File: src/rtl/regfile_write_arbiter.sv
// Writeback port arbiter: two requester FIFOs drained round-robin into a
// single registered register-file write port, with a per-register busy mask
// for read-after-write hazard stalls.

// One requester FIFO. It keeps a per-entry valid bit so the set of pending
// destination registers can be published without walking the pointers.
module regfile_write_arbiter_fifo #(
  parameter int AW    = 4,
  parameter int DW    = 20,
  parameter int DEPTH = 2
) (
  input  logic             clk,
  input  logic             rst_n,
  input  logic             push_valid,
  input  logic [AW-1:0]    push_addr,
  input  logic [DW-1:0]    push_data,
  output logic             ready,
  input  logic             pop,
  output logic             head_vld,
  output logic [AW-1:0]    head_addr,
  output logic [DW-1:0]    head_data,
  output logic [2**AW-1:0] busy
);
  localparam int PW = $clog2(DEPTH);
  localparam int CW = PW + 1;

  logic [DEPTH-1:0][AW-1:0] mem_addr;
  logic [DEPTH-1:0][DW-1:0] mem_data;
  logic [DEPTH-1:0]         ent_vld;
  logic [PW-1:0]            wr_ptr, rd_ptr;
  logic [CW-1:0]            count;
  logic                     push;

  // Ready looks only at the count, so a pop never feeds back into ready.
  assign ready     = (count != CW'(DEPTH));
  assign head_vld  = (count != '0);
  assign push      = push_valid && ready;
  assign head_addr = mem_addr[rd_ptr];
  assign head_data = mem_data[rd_ptr];

  // Pointer, count and entry-valid bookkeeping; reset empties the FIFO.
  always_ff @(posedge clk or negedge rst_n) begin
    if (!rst_n) begin
      wr_ptr  <= '0;
      rd_ptr  <= '0;
      count   <= '0;
      ent_vld <= '0;
    end else begin
      if (pop) begin
        rd_ptr          <= rd_ptr + 1'b1;
        ent_vld[rd_ptr] <= 1'b0;
      end
      if (push) begin
        wr_ptr          <= wr_ptr + 1'b1;
        ent_vld[wr_ptr] <= 1'b1;
      end
      count <= count + CW'(push) - CW'(pop);
    end
  end

  // Payload storage; contents are meaningless unless the entry is valid.
  always_ff @(posedge clk) begin
    if (push) begin
      mem_addr[wr_ptr] <= push_addr;
      mem_data[wr_ptr] <= push_data;
    end
  end

  // One-hot destination of every queued entry.
  always_comb begin
    busy = '0;
    for (int i = 0; i < DEPTH; i++)
      if (ent_vld[i]) busy[mem_addr[i]] = 1'b1;
  end
endmodule

module regfile_write_arbiter #(
  parameter int AW    = 4,
  parameter int DW    = 20,
  parameter int DEPTH = 2
) (
  input  logic             clk,
  input  logic             rst_n,
  input  logic             req0_valid,
  input  logic [AW-1:0]    req0_addr,
  input  logic [DW-1:0]    req0_data,
  output logic             req0_ready,
  input  logic             req1_valid,
  input  logic [AW-1:0]    req1_addr,
  input  logic [DW-1:0]    req1_data,
  output logic             req1_ready,
  output logic             regwrite,
  output logic [AW-1:0]    regaddress,
  output logic [DW-1:0]    writedata,
  output logic [2**AW-1:0] busy_mask
);
  localparam int NREQ = 2;
  localparam int NREG = 2**AW;

  logic [NREQ-1:0]           in_valid, in_ready, head_vld, pop;
  logic [NREQ-1:0][AW-1:0]   in_addr, head_addr;
  logic [NREQ-1:0][DW-1:0]   in_data, head_data;
  logic [NREQ-1:0][NREG-1:0] fifo_busy;
  logic                      last_grant;

  assign in_valid   = {req1_valid, req0_valid};
  assign in_addr    = {req1_addr, req0_addr};
  assign in_data    = {req1_data, req0_data};
  assign req0_ready = in_ready[0];
  assign req1_ready = in_ready[1];

  for (genvar g = 0; g < NREQ; g++) begin : g_req
    regfile_write_arbiter_fifo #(.AW(AW), .DW(DW), .DEPTH(DEPTH)) u_fifo (
      .clk        (clk),
      .rst_n      (rst_n),
      .push_valid (in_valid[g]),
      .push_addr  (in_addr[g]),
      .push_data  (in_data[g]),
      .ready      (in_ready[g]),
      .pop        (pop[g]),
      .head_vld   (head_vld[g]),
      .head_addr  (head_addr[g]),
      .head_data  (head_data[g]),
      .busy       (fifo_busy[g])
    );
  end

  // Grant: a lone non-empty FIFO always wins; on a tie, the one not granted
  // at the previous tie wins.
  always_comb begin
    pop = '0;
    if (head_vld[0] && (!head_vld[1] || last_grant)) pop[0] = 1'b1;
    else if (head_vld[1])                            pop[1] = 1'b1;
  end

  // Tie history only moves on ties; reset leaves req0 winning the first tie.
  always_ff @(posedge clk or negedge rst_n) begin
    if (!rst_n)             last_grant <= 1'b1;
    else if (&head_vld)     last_grant <= pop[1];
  end

  // Registered write port; address and data hold while idle.
  always_ff @(posedge clk or negedge rst_n) begin
    if (!rst_n) begin
      regwrite   <= 1'b0;
      regaddress <= '0;
      writedata  <= '0;
    end else begin
      regwrite <= |pop;
      if (pop[0]) begin
        regaddress <= head_addr[0];
        writedata  <= head_data[0];
      end else if (pop[1]) begin
        regaddress <= head_addr[1];
        writedata  <= head_data[1];
      end
    end
  end

  // Pending registers: everything queued plus whatever is on the port.
  always_comb begin
    busy_mask = fifo_busy[0] | fifo_busy[1];
    if (regwrite) busy_mask[regaddress] = 1'b1;
  end
endmodule

File: config.mk
export PLATFORM = ihp-sg13g2
export DESIGN_NAME = regfile_write_arbiter
export DESIGN_NICKNAME = d
export VERILOG_FILES = /design/src/rtl/regfile_write_arbiter.sv
export SDC_FILE = /design/constraint.sdc
export NUM_CORES = 1
export LEC_CHECK = 0
export BUFFER_PORTS_ARGS = -buffer_cell sg13g2_buf_1
export CAP_MARGIN = 5
export CORE_ASPECT_RATIO = 1.25
export CORE_UTILIZATION = 58
export CTS_CLUSTER_DIAMETER = 60
export DETAILED_ROUTE_END_ITERATION = 8
export MAX_ROUTING_LAYER = Metal4
export PLACE_DENSITY = 0.86
export SLEW_MARGIN = 20
export SYNTH_ARGS = -nofsm -noshare
export SYNTH_HDL_FRONTEND = slang
export SYNTH_SLANG_ARGS = --single-unit
File: constraint.sdc
create_clock -name clk -period 1.2 [get_ports clk]
set_clock_uncertainty 0.2 [all_clocks]
set_input_delay 0.06 -clock clk [delete_from_list [all_inputs] [get_ports clk]]
set_output_delay 0.06 -clock clk [all_outputs]
set_load 0.01 [all_outputs]
# Word-level counts from Yosys, hierarchy flattened
# Index checks and enable logic that the tools add are counted.
# word_totals
regBits	134
out_inout_bits	43
word_cells	131
# classes
magnitude_cmp	18
mux	54
eq_ne	2
n_addsub	8
bitwise	10
reduce_logical	19
# ops
cell	count
20-bit two-way mux	8
40-bit bitwise mux	2
16-bit two-way mux	5
16-bit OR	4
20-bit demux with 1-bit select	2
4-bit two-way mux	8
4-bit by 5-bit < comparator with 1-bit output (second input constant)	5
1-bit demux with 4-bit select	5
4-bit by 1-bit >= comparator with 1-bit output (second input constant)	5
8-bit bitwise mux	2
1-bit logical AND	12
1-bit two-way mux	12
4-bit demux with 1-bit select	2
1-bit by 2-bit < comparator with 1-bit output (second input constant)	4
2-bit two-way mux	4
2-bit nonzero test	3
1-bit adder (second input constant)	4
2-bit by 1-bit adder with 2-bit output	2
2-bit bitwise AND	2
1-bit demux with 1-bit select	4
1-bit >= comparator (second input constant)	4
2-bit != test (second input constant)	2
2-bit inverter	2
2-bit OR	2
other kinds (5)	6

# Logic depth before layout (Yosys ltp)
# Gate-level depths: netlist (run 1).
# logic_depth
ltp_word	10
ltp_mapped	7
ltp_nobuf	4

# Modules after synthesis
# Synthesis (run 1) repeated with hierarchy kept, for this count alone.
# hier_totals
hier_cells	634
hier_area_um2	13015.5
# by_module_without_submodules
module	seq_area_each_um2	area_each_um2	instances	cells_each
regfile_write_arbiter_fifo at g_req[1].u_fifo	2645.4	4966.0	1	212
regfile_write_arbiter_fifo at g_req[0].u_fifo	2645.4	4942.4	1	209
regfile_write_arbiter	1273.7	3107.2	1	213

# Worst setup path after synthesis (run 1)
# OpenSTA, ideal clock, no wires.
# synth_path
path_kind	register -> register
start	reg g_req[0].u_fifo.count[0]
end	reg g_req[0].u_fifo.mem_data[0] in the netlist's numbering
t_required_ns	0.878
arrival_ns	0.813
path_stages_with_launch	7
synth_period_minus_slack_ns	1.134
path_slack_ns	0.066
path_buffers	2
setup_ns	0.122
path_cell_list	dfrbpq_1 > nand2b_2 > nand2_2 > nor2_2 > buf_8 > buf_8 > mux2_1
# synth_between
elab_chain_len	2
# synth_lines
item	line_no	text
start: declaration	31	logic [CW-1:0] count;
start signal: assignment	57	count <= count + CW'(push) - CW'(pop);
2-bit != test	35	assign ready = (count != CW'(DEPTH));
net req0_ready	87	output logic req0_ready,
1-bit logical AND	37	assign push = push_valid && ready;
end signal: indexed assignment	65	mem_data[wr_ptr] <= push_data;
end: declaration	28	logic [DEPTH-1:0][DW-1:0] mem_data;
# The timed path passes the listed nets, and every way through them passes these cells.
# A chain may end at the register's enable or synchronous reset.

# Worst setup path in the final report (run 1)
# layout_path
start	reg g_req[0].u_fifo.count[1]
end	reg g_req[1].u_fifo.rd_ptr
# layout_between
elab_chain_len	3
# layout_lines
item	line_no	text
2-bit nonzero test	36	assign head_vld = (count != '0);
1-bit logical AND	132	if (head_vld[0] && (!head_vld[1] || last_grant)) pop[0] = 1'b1;
1-bit two-way mux	132	
end signal: assignment	50	rd_ptr <= rd_ptr + 1'b1;
end: declaration	30	logic [PW-1:0] wr_ptr, rd_ptr;
# No other way between the ends.

==> results.cfg, run 1 <==
[status]
run_status = complete, but fails checks
violations_in_the_final_reports = max-fanout violations, negative setup slack

[layout]
fillerInstances = 518
syn_to_final_growth_pct = 42.7
postLayoutCoreUtil_pct = 85.6
final_layout_size_suffix_gt1_share_pct = 25.8
finalNetCount = 1044
final_area_um2 = 17700
antenna_cells_inserted = 0
post_layout_nonfiller_instances = 996

[drt]
drc_errors = 0
drt_iter0_drc = 994
via_count = 7237
routed_wirelength_mm = 40.3
detail_route.vias_per_cell = 7.27
antenna_violating_nets_post_route = 0
average_wire_per_cell_in_the_routed_design_um = 40.5
dr_pass1_iterations = 5
wirelength_metal2_mm = 20.0
wl_metal4_mm = 6.80
wl_metal3_mm = 13.5

[sta]
final_max_tran_viols = 0
worstMarginPinSlew_ns = 0.374
unrepaired_setup_endpoints_after_global_routing = yes
maxSlewHeadroom_pct = 85.1
setup_viol = 117
final.period_utilization_pct = 121
timing.final.hold_violations = 0
fmaxAchievable_mhz = 691
max_fanout_violation_count = 1
timing.final.crit_period_ns = 1.45
final.setup.worst_slack_ns = -0.247

[worst_setup_path]
cpMaxStageDelayCell = sg13g2_o21ai_1
cp.buffers_inverters = 2
endpoint_kind = register
cp_data_arrival_time_ns = 1.45
cp-start-kind = register
crit_family = compound AO/OA/AOI/OAI gates
path_cells = nor2_2 > buf_2 > buf_8 > o21ai_1 > xnor2_1
critPathKind = reg2reg
worstPathMaxFanout = 6
cp_slowest_stage_delay_ns = 0.31
worstPathRequired_ns = 1.20

[floorplanning]
num_io_pins = 95
floorplan.core_area_um2 = 20700
die_h_um = 199
fp.dieW_um = 166
design.die.area_um2 = 33000
row_count = 42
initial_cell_density_of_the_core_pct = 60.0
floorplan.tapcells = 0

[synthesis]
post_synth_main_area_contributors = sg13g2_dfrbpq_1 (53%), sg13g2_mux2_1 (17%), sg13g2_a221oi_1 (3.3%)
synth_commonest_cells = sg13g2_dfrbpq_1 (134), sg13g2_mux2_1 (114), sg13g2_nand2b_1 (40)
netlist-cell-type-count = 32
syn-cell-area_um2 = 12400
synth_ff_type = sg13g2_dfrbpq_1
ys_ff_latch = 134
part_of_the_yosys_area_used_for_sequential_elements_pct = 52.8
synth_most_common_cell = sg13g2_dfrbpq_1
yosys_warnings = 1
post_syn_instances = 603
avgSynthCellArea_um2 = 20.6
post-synth-top-area-cell = sg13g2_dfrbpq_1
synth_top_cell_area_share_pct = 52.8

[grt]
globalRoute.totalOverflow = 0
pin_count_of_the_biggest_net_entering_global_routing = 17
grt_antenna_before_repair = 0
global_route_usage_sum_pct = 18.8
first_pass_grt_wire_length_mm = 49.2
number_of_global_route_vias_before_repair = 6401

[placed_design]
place_worst_setup_slack_ns = -0.0165
place.gp.congestion = 0.686
dp_hpwl_mm = 19.2
dp_cells = 817
place_area_um2 = 13700
port-buffer-count = 94

[clocking]
cts_sinks = 134
clock_tree.htree_level_count = 5
clock_latency_ns = 0.37
ctsLongestPathBuffers = 3
cts_tree = done
numCtsBuffers = 49
clkTransAtPathRegs_ns = 0.03
cts_root_buffer = sg13g2_buf_8

[power]
power.leakage_nw = 405
totalPowerFinal_w = 0.0272
power_density_nw_per_um2 = 1530
irDropWorstVdd_mv = 21.1

[hold_path]
hold_path.class = in2reg

[run]
cap_violations = 0
## power breakdown
group,switching [W],internal [W]
clock,0.00188,0.00397
combinational,0.00517,0.00546
sequential,0.00147,0.00928
## placed cells by master (no fill, tap or decap), drive strengths merged
master,count
a21oi,8
a221oi,28
a22oi,14
and2,6
and3,4
buf,286
dfrbpq,134
dlygate4sd3,51
inv,38
mux2,119
nand2,20
nand2b,42
nand3,13
nand3b,5
nand4,15
nor2,17
nor2b,16
nor3,32
nor4,2
o21ai,38
or2,8
tiehi,96
xnor2,4
## tightest hold or removal path, cell delays in order
cell and delay [ns]:
sg13g2_dlygate4sd3_1 0.35, sg13g2_buf_1 0.08, sg13g2_mux2_1 0.09
## worst paths after layout
kind	startpoint	end	slack (ns)	cells after the start
worst max-delay path	g_req[0].u_fifo.count[1]	g_req[1].u_fifo.rd_ptr	-0.25	5
worst min-delay path	req1_addr[3]	g_req[1].u_fifo.mem_addr[3]	0.07	3
worst max register to register	g_req[0].u_fifo.count[1]	g_req[1].u_fifo.rd_ptr	-0.25	5
worst min register to register	g_req[0].u_fifo.mem_data[31]	g_req[0].u_fifo.mem_data[31]	0.12	1
max in group asynchronous	rst_n	writedata[3]	0.24	4
min in group asynchronous	rst_n	writedata[8]	0.21	2
## flip-flops by register name, summed over array words and instances, names as in the netlist
signal and flops:
g_req.u_fifo.wr_ptr 2, g_req.u_fifo.ent_vld 4, regwrite 1, writedata 20, regaddress 4, last_grant 1
g_req.u_fifo.mem_addr 16, g_req.u_fifo.count 4, g_req.u_fifo.mem_data 80, g_req.u_fifo.rd_ptr 2
## per-stage QoR
stage               hold WS, ns  setup TNS, ns
floorplan               -0.0430              0
global placement         0.0617              0
detailed placement       0.0648        -0.0765
CTS                      0.0333          -2.21
global route             0.0496         -13.67
finish                   0.0651          -9.10
## logic make-up (layout without fill, tap and decap cells)
group / count (synthesis) / after routing / synth area share [%]
XOR/XNOR: 4 / 4 / 0.467
other: 1 / 96 / 0.0584
AO/OA/AOI/OAI: 88 / 88 / 7.89
flip-flops: 134 / 134 / 52.8
multiplexers: 119 / 119 / 17.4
buffers and inverters: 77 / 375 / 7.97
AND/OR/NAND/NOR: 180 / 180 / 13.4
## layout make-up
type                            instances  area, um2  area share, %
Clock buffer                           49       1500           8.48
Clock inverter                          6       32.7          0.184
Inverter                               32        185           1.04
Multi-Input combinational cell        391       5180           29.2
Sequential cell                       134       6610           37.3
Tie cell                               96        697           3.93
Timing Repair Buffer                  288       3520           19.9
## routing by layer
| layer | track usage [%] | part of all wire (%) | up-vias |
|---|---|---|---|
| Metal1 | - | - | 2949 |
| Metal2 | 39.0 | 50 | 3533 |
| Metal3 | 15.9 | 33 | 755 |
| Metal4 | 2.60 | 17 | 0 |
| Metal5 | - | 0 | - |
## what timing repair did
item	CTS	global route
gates cloned	0	0
endpoints found under the setup margin	58	142
hold buffers	51	0
gates resized for setup	110	104
hold endpoints to repair	112	0
pin swaps	35	59
setup buffers	31	45
No activity file was read; power rests on OpenSTA's default activity.
==> run 2, diff against run 1 <==
--- a/config.mk
+++ b/config.mk
@@ -5,6 +5,7 @@
 export SDC_FILE = /design/constraint.sdc
 export NUM_CORES = 1
 export LEC_CHECK = 0
+export ABC_AREA = 1
 export BUFFER_PORTS_ARGS = -buffer_cell sg13g2_buf_1
 export CAP_MARGIN = 5
 export CORE_ASPECT_RATIO = 1.25
==> results.cfg, run 2 <==
[synthesis]
synth_commonest_cells = sg13g2_nand2_1 (216), sg13g2_dfrbpq_1 (134), sg13g2_nand3_1 (104)
post_syn_instances = 872
avgSynthCellArea_um2 = 14.9
synth_ff_type = sg13g2_dfrbpq_1
netlist-cell-type-count = 27
synth_most_common_cell = sg13g2_nand2_1
post_synth_main_area_contributors = sg13g2_dfrbpq_1 (50%), sg13g2_nand2_1 (12%), sg13g2_nand3_1 (7.3%)
syn-cell-area_um2 = 13000
part_of_the_yosys_area_used_for_sequential_elements_pct = 50.5
synth_top_cell_area_share_pct = 50.5
yosys_warnings = 1
ys_ff_latch = 134
post-synth-top-area-cell = sg13g2_dfrbpq_1

[sta]
maxSlewHeadroom_pct = 88.8
setup_viol = 119
fmaxAchievable_mhz = 680
unrepaired_setup_endpoints_after_global_routing = yes
final_max_tran_viols = 0
whs_ns = 0.0513
timing.final.crit_period_ns = 1.47
final.setup.worst_slack_ns = -0.271
max_fanout_violation_count = 1
worstMarginPinSlew_ns = 0.282
timing.final.hold_violations = 0
final.period_utilization_pct = 123

[grt]
globalRoute.totalOverflow = 0
grt_antenna_before_repair = 0
first_pass_grt_wire_length_mm = 47.3
global_route_usage_sum_pct = 16.6
number_of_global_route_vias_before_repair = 7024
pin_count_of_the_biggest_net_entering_global_routing = 17

[worst_setup_path]
crit_family = simple AND/OR/NAND/NOR gates
cp_data_arrival_time_ns = 1.21
worstPathRequired_ns = 0.94
r2r-start = g_req[1].u_fifo.count[0]
cp_slowest_stage_delay_ns = 0.20
timing.critical_path.depth = 6
critPathKind = reg2out
r2r_end = writedata[14]
cpMaxStageDelayCell = sg13g2_dfrbpq_2
timing.critical_path.from = g_req[1].u_fifo.mem_addr[0]
cp_common_cell = sg13g2_nand3_1
worst_r2r_path_depth = 10
endpoint_kind = output port
setup.worst_path.end = busy_mask[10]
reg2reg_slack_ns = -0.12
path_cells = inv_2 > nand3_1 > nor3_1 > nor2_1 > nand3_1 > buf_1
cp.buffers_inverters = 2
worstPathMaxFanout = 4
cp-start-kind = register

[status]
violations_in_the_final_reports = max-fanout violations, negative setup slack
run_status = complete, but fails checks

[layout]
final_area_um2 = 18900
syn_to_final_growth_pct = 45.6
largest_register_ffs = 80
largest_registers = g_req.u_fifo.mem_data (80), writedata (20), g_req.u_fifo.mem_addr (16)
fillerInstances = 602
largest_register_by_flop_count = g_req.u_fifo.mem_data
final_layout_size_suffix_gt1_share_pct = 24.6
finalNetCount = 1326
layout.cells.most_common_list = sg13g2_nand2_1 (178), sg13g2_buf_1 (149), sg13g2_dfrbpq_1 (105)
post_layout_nonfiller_instances = 1278
antenna_cells_inserted = 0
commonest_non_fill_non_tap_cell_in_the_layout = sg13g2_nand2_1

[floorplanning]
fp.dieW_um = 169
num_io_pins = 95
floorplan.core_area_um2 = 21700
design.die.area_um2 = 34200
initial_cell_density_of_the_core_pct = 60.0
floorplan.tapcells = 0
die_h_um = 202
row_count = 43

[clocking]
cts_tree = done
numCtsBuffers = 49
clock_latency_ns = 0.38
cts_sinks = 134
cts_root_buffer = sg13g2_buf_8
clock_tree.htree_level_count = 5
ctsLongestPathBuffers = 3
clkTransAtPathRegs_ns = 0.03

[drt]
wl_metal3_mm = 12.5
wl_metal4_mm = 5.50
drc_errors = 0
routed_wirelength_mm = 37.6
detail_route.vias_per_cell = 6.26
average_wire_per_cell_in_the_routed_design_um = 29.4
via_count = 7998
wirelength_metal2_mm = 19.5
drt_iter0_drc = 830
antenna_violating_nets_post_route = 0
dr_pass1_iterations = 4

[power]
seqPwrFrac_pct = 38.1
irDropWorstVdd_mv = 38.1
power_density_nw_per_um2 = 1430
power.leakage_nw = 391
combPwrFrac_pct = 40.9
power.switching_fraction_pct = 32.2
portion_of_total_power_attributed_to_the_clock_network_pct = 20.9
totalPowerFinal_w = 0.0272
switchingPower_w = 0.00874
int_power_w = 0.0184

[placed_design]
port-buffer-count = 94
place.gp.congestion = 0.645
dp_cells = 1109
place_area_um2 = 14700
place_worst_setup_slack_ns = -0.0952
dp_hpwl_mm = 20.4

[hold_path]
hold_path.class = in2reg

[run]
cap_violations = 0
run 2: cell count changes in the layout (fill, tap and decap cells not counted), moves of 13 or more:
cell and change:
sg13g2_nand3_1 +91, sg13g2_nor2b_1 +30, sg13g2_o21ai_1 +62, sg13g2_nand2_2 +41, sg13g2_nand2b_1 -13, sg13g2_inv_1 +35
sg13g2_a221oi_1 -28, sg13g2_nand2_1 +162, sg13g2_mux2_1 -114
run 2: tightest hold or removal path: stages:
cell	delay, ns
sg13g2_dlygate4sd3_1	0.36
sg13g2_buf_1	0.07
sg13g2_inv_1	0.04
sg13g2_o21ai_1	0.06
run 2: worst min-delay path by stage:
stage,startpoint,endpoint,cells past startpoint
5_1_grt,req1_addr[2],g_req[1].u_fifo.mem_addr[6],4
2_1_floorplan,req1_valid,g_req[1].u_fifo.count[0],1
3_5_place_dp,req1_data[17],g_req[1].u_fifo.mem_data[17],3
4_1_cts,req0_data[5],g_req[0].u_fifo.mem_data[25],4
3_3_place_gp,req1_data[8],g_req[1].u_fifo.mem_data[28],3
6_report,req0_data[5],g_req[0].u_fifo.mem_data[25],4
run 2: power by group through the flow:
stage          clock network (W)  logic, W  registers [W]
2_1_floorplan                  0   0.00550        0.00978
3_5_place_dp                   0   0.00742         0.0101
6_report                 0.00569    0.0111         0.0104
4_1_cts                  0.00562   0.00831         0.0102
3_3_place_gp                   0   0.00715         0.0100
5_1_grt                  0.00589    0.0119         0.0105
run 2: cell type report:
type	instances	area [um2]	share of cell area, %
sequential	134	6620	34.9
multi-input combinational	598	5490	29.0
timing repair buffer	307	3990	21.1
clock buffer	49	1500	7.94
tie	96	697	3.68
inverter	88	606	3.20
clock inverter	6	32.7	0.172
run 2: logic make-up (layout without fill, tap and decap cells):
group,Yosys count,in the layout,share of synthesized area [%]
compound gates,122,122,8.74
xor+xnor,5,5,0.558
buf+inv,139,450,9.77
flops,134,134,50.5
other cells,1,96,0.0558
simple gates,471,471,30.4
run 2: what timing repair did:
item                                    CTS  global route
hold buffers                             51             0
pin swaps                                34            52
gates resized for setup                  99           158
setup buffers                            33            35
endpoints found under the setup margin   51           128
endpoints found under the hold margin   112             0
run 2: per-layer routing:
layer,share of wire (%),vias up,track usage (%)
Metal1,-,3654,-
Metal2,52,3702,34.4
Metal3,33,642,14.1
Metal4,15,0,2.11
Metal5,0,-,-
run 2: stage by stage:
stage / setup TNS (ns) / utilization [%]
6_report: -7.00 / 87.3
5_1_grt: -16.38 / 87.3
4_1_cts: -2.29 / 81.4
3_5_place_dp: -0.688 / 67.6
3_3_place_gp: -0.0289 / 67.6
2_1_floorplan: 0 / -
==> run 3, diff against run 2 <==
--- a/config.mk
+++ b/config.mk
@@ -14,6 +14,7 @@
 export DETAILED_ROUTE_END_ITERATION = 8
 export MAX_ROUTING_LAYER = Metal4
 export PLACE_DENSITY = 0.86
+export SETUP_SLACK_MARGIN = 0.1
 export SLEW_MARGIN = 20
 export SYNTH_ARGS = -nofsm -noshare
 export SYNTH_HDL_FRONTEND = slang
==> results.cfg, run 3 (synthesis gave the netlist of run 2 again) <==
[grt]
number_of_global_route_vias_before_repair = 8069
global_route_usage_sum_pct = 22.3
globalRoute.totalOverflow = 0
first_pass_grt_wire_length_mm = 62.2
grt_antenna_before_repair = 0
pin_count_of_the_biggest_net_entering_global_routing = 17

[power]
totalPowerFinal_w = 0.0309
irDropWorstVdd_mv = 42.1
power_density_nw_per_um2 = 1510
power.leakage_nw = 361

[layout]
antenna_cells_inserted = 0
largest_registers = g_req.u_fifo.mem_data (80), writedata (20), g_req.u_fifo.mem_addr (16)
layout.cells.most_common_list = sg13g2_buf_1 (175), sg13g2_nand2_1 (143), sg13g2_dfrbpq_1 (108)
final_layout_size_suffix_gt1_share_pct = 28.3
largest_register_ffs = 80
syn_to_final_growth_pct = 57.5
total_area_of_multi_input_combinational_cells_um2 = 5610
seqCellArea_um2 = 6610
largest_register_by_flop_count = g_req.u_fifo.mem_data
finalNetCount = 1383
fillerInstances = 360
commonest_non_fill_non_tap_cell_in_the_layout = sg13g2_buf_1

[run]
cap_violations = 0

[floorplanning]
design.die.area_um2 = 34200
die_h_um = 202
floorplan.core_area_um2 = 21700
num_io_pins = 95
initial_cell_density_of_the_core_pct = 60.0
row_count = 43
fp.dieW_um = 169
floorplan.tapcells = 0

[sta]
unrepaired_setup_endpoints_after_global_routing = yes
setup-tns-final_ns = -16.65
timing.final.hold_violations = 0
max_fanout_violation_count = 1
final.setup.worst_slack_ns = -0.362
final.period_utilization_pct = 130
final_max_tran_viols = 0
maxSlewHeadroom_pct = 89.5
fmaxAchievable_mhz = 640
timing.final.crit_period_ns = 1.56
worstMarginPinSlew_ns = 0.263
setup_viol = 139

[worst_setup_path]
critPathKind = reg2out
r2r_end = g_req[0].u_fifo.ent_vld[1]
worstPathMaxFanout = 4
timing.critical_path.from = g_req[1].u_fifo.mem_addr[0]
cp_data_arrival_time_ns = 1.30
cp-start-kind = register
r2r-start = g_req[0].u_fifo.count[1]
worst_r2r_path_depth = 9
reg2reg_slack_ns = -0.26
endpoint_kind = output port
worstPathRequired_ns = 0.94
setup.worst_path.end = busy_mask[10]

[clocking]
cts_root_buffer = sg13g2_buf_8
numCtsBuffers = 49
clkTransAtPathRegs_ns = 0.03
clock_latency_ns = 0.39
clock_tree.htree_level_count = 5
ctsLongestPathBuffers = 3
cts_tree = done
cts_sinks = 134

[drt]
average_wire_per_cell_in_the_routed_design_um = 39.1
antenna_violating_nets_post_route = 0
drt_iter0_drc = 1428
routed_wirelength_mm = 52.2
via_count = 9588
dr_pass1_iterations = 5
drc_errors = 0
detail_route.vias_per_cell = 7.18

[placed_design]
place_worst_setup_slack_ns = -0.0666
place.gp.congestion = 0.631
port-buffer-count = 94
dp_hpwl_mm = 20.3

[status]
run_status = complete, but fails checks
violations_in_the_final_reports = max-fanout violations, negative setup slack

[hold_path]
hold_path.class = in2reg
[run 3: changes by cell type in the layout (fill, tap and decap cells not counted), moves of 5 or more]
cell            before  now
sg13g2_nand2_1     178  143
sg13g2_nand2_2      45   80
sg13g2_buf_16       28   52
sg13g2_buf_8        75   82
sg13g2_buf_1       149  175
sg13g2_buf_2        42   47
[run 3: routing by layer]
metal   wire (um)  track usage, %  part of all wire, %
Metal5          0               -                    0
Metal4      11100            3.31                   21
Metal2      22800            44.7                   44
Metal3      18300            19.6                   35
[run 3: cell type report]
class                      instances  share of cell area, %
sequential                       134                   32.3
multi-input combinational        598                   27.4
timing repair buffer             364                   26.4
clock buffer                      50                   7.38
tie                               96                   3.40
inverter                          88                   2.98
clock inverter                     6                  0.159
[run 3: worst min-delay path by stage]
stage	startpoint	endpoint	slack [ns]	cells past startpoint
6_report	req0_data[4]	g_req[0].u_fifo.mem_data[4]	0.07	4
5_1_grt	req0_addr[2]	g_req[0].u_fifo.mem_addr[6]	0.06	4
4_1_cts	req0_data[8]	g_req[0].u_fifo.mem_data[28]	0.03	4
3_5_place_dp	req0_data[8]	g_req[0].u_fifo.mem_data[28]	0.05	3
3_3_place_gp	req0_data[11]	g_req[0].u_fifo.mem_data[31]	0.05	3
2_1_floorplan	req1_valid	g_req[1].u_fifo.count[0]	-0.06	1
[run 3: repair_timing]
action                     4_1_cts  5_1_grt
hold endpoints to repair       115        0
gates resized for setup        248      122
setup buffers                   76       37
hold buffers                    51        0
pin swaps                       59       54
setup endpoints to repair      134      151
[run 3: where the power goes]
| part | switching (W) | internal (W) |
|---|---|---|
| clock network | 0.00199 | 0.00398 |
| logic | 0.00753 | 0.00679 |
| registers | 0.00140 | 0.00918 |
| total | 0.0109 | 0.0200 |
[run 3: worst max-delay path: stages, from the launching register on]
cell and delay (ns):
sg13g2_dfrbpq_2 0.21, sg13g2_inv_2 0.05, sg13g2_nand3_1 0.09, sg13g2_buf_4 0.11, sg13g2_nor3_1 0.18, sg13g2_nor2_1 0.13
sg13g2_nand3_1 0.07, sg13g2_buf_2 0.09
[run 3: metrics by stage]
stage / instances / area (um2) / hold WS [ns] / util (%)
finish: 1336 / 20500 / 0.0702 / 94.4
CTS: 1299 / 19400 / 0.0285 / 89.3
global route: 1336 / 20500 / 0.0583 / 94.4
detailed placement: 1116 / 14700 / 0.0476 / 67.9
floorplan: 967 / 13700 / -0.0607 / -
global placement: 1116 / 14700 / 0.0464 / 67.9
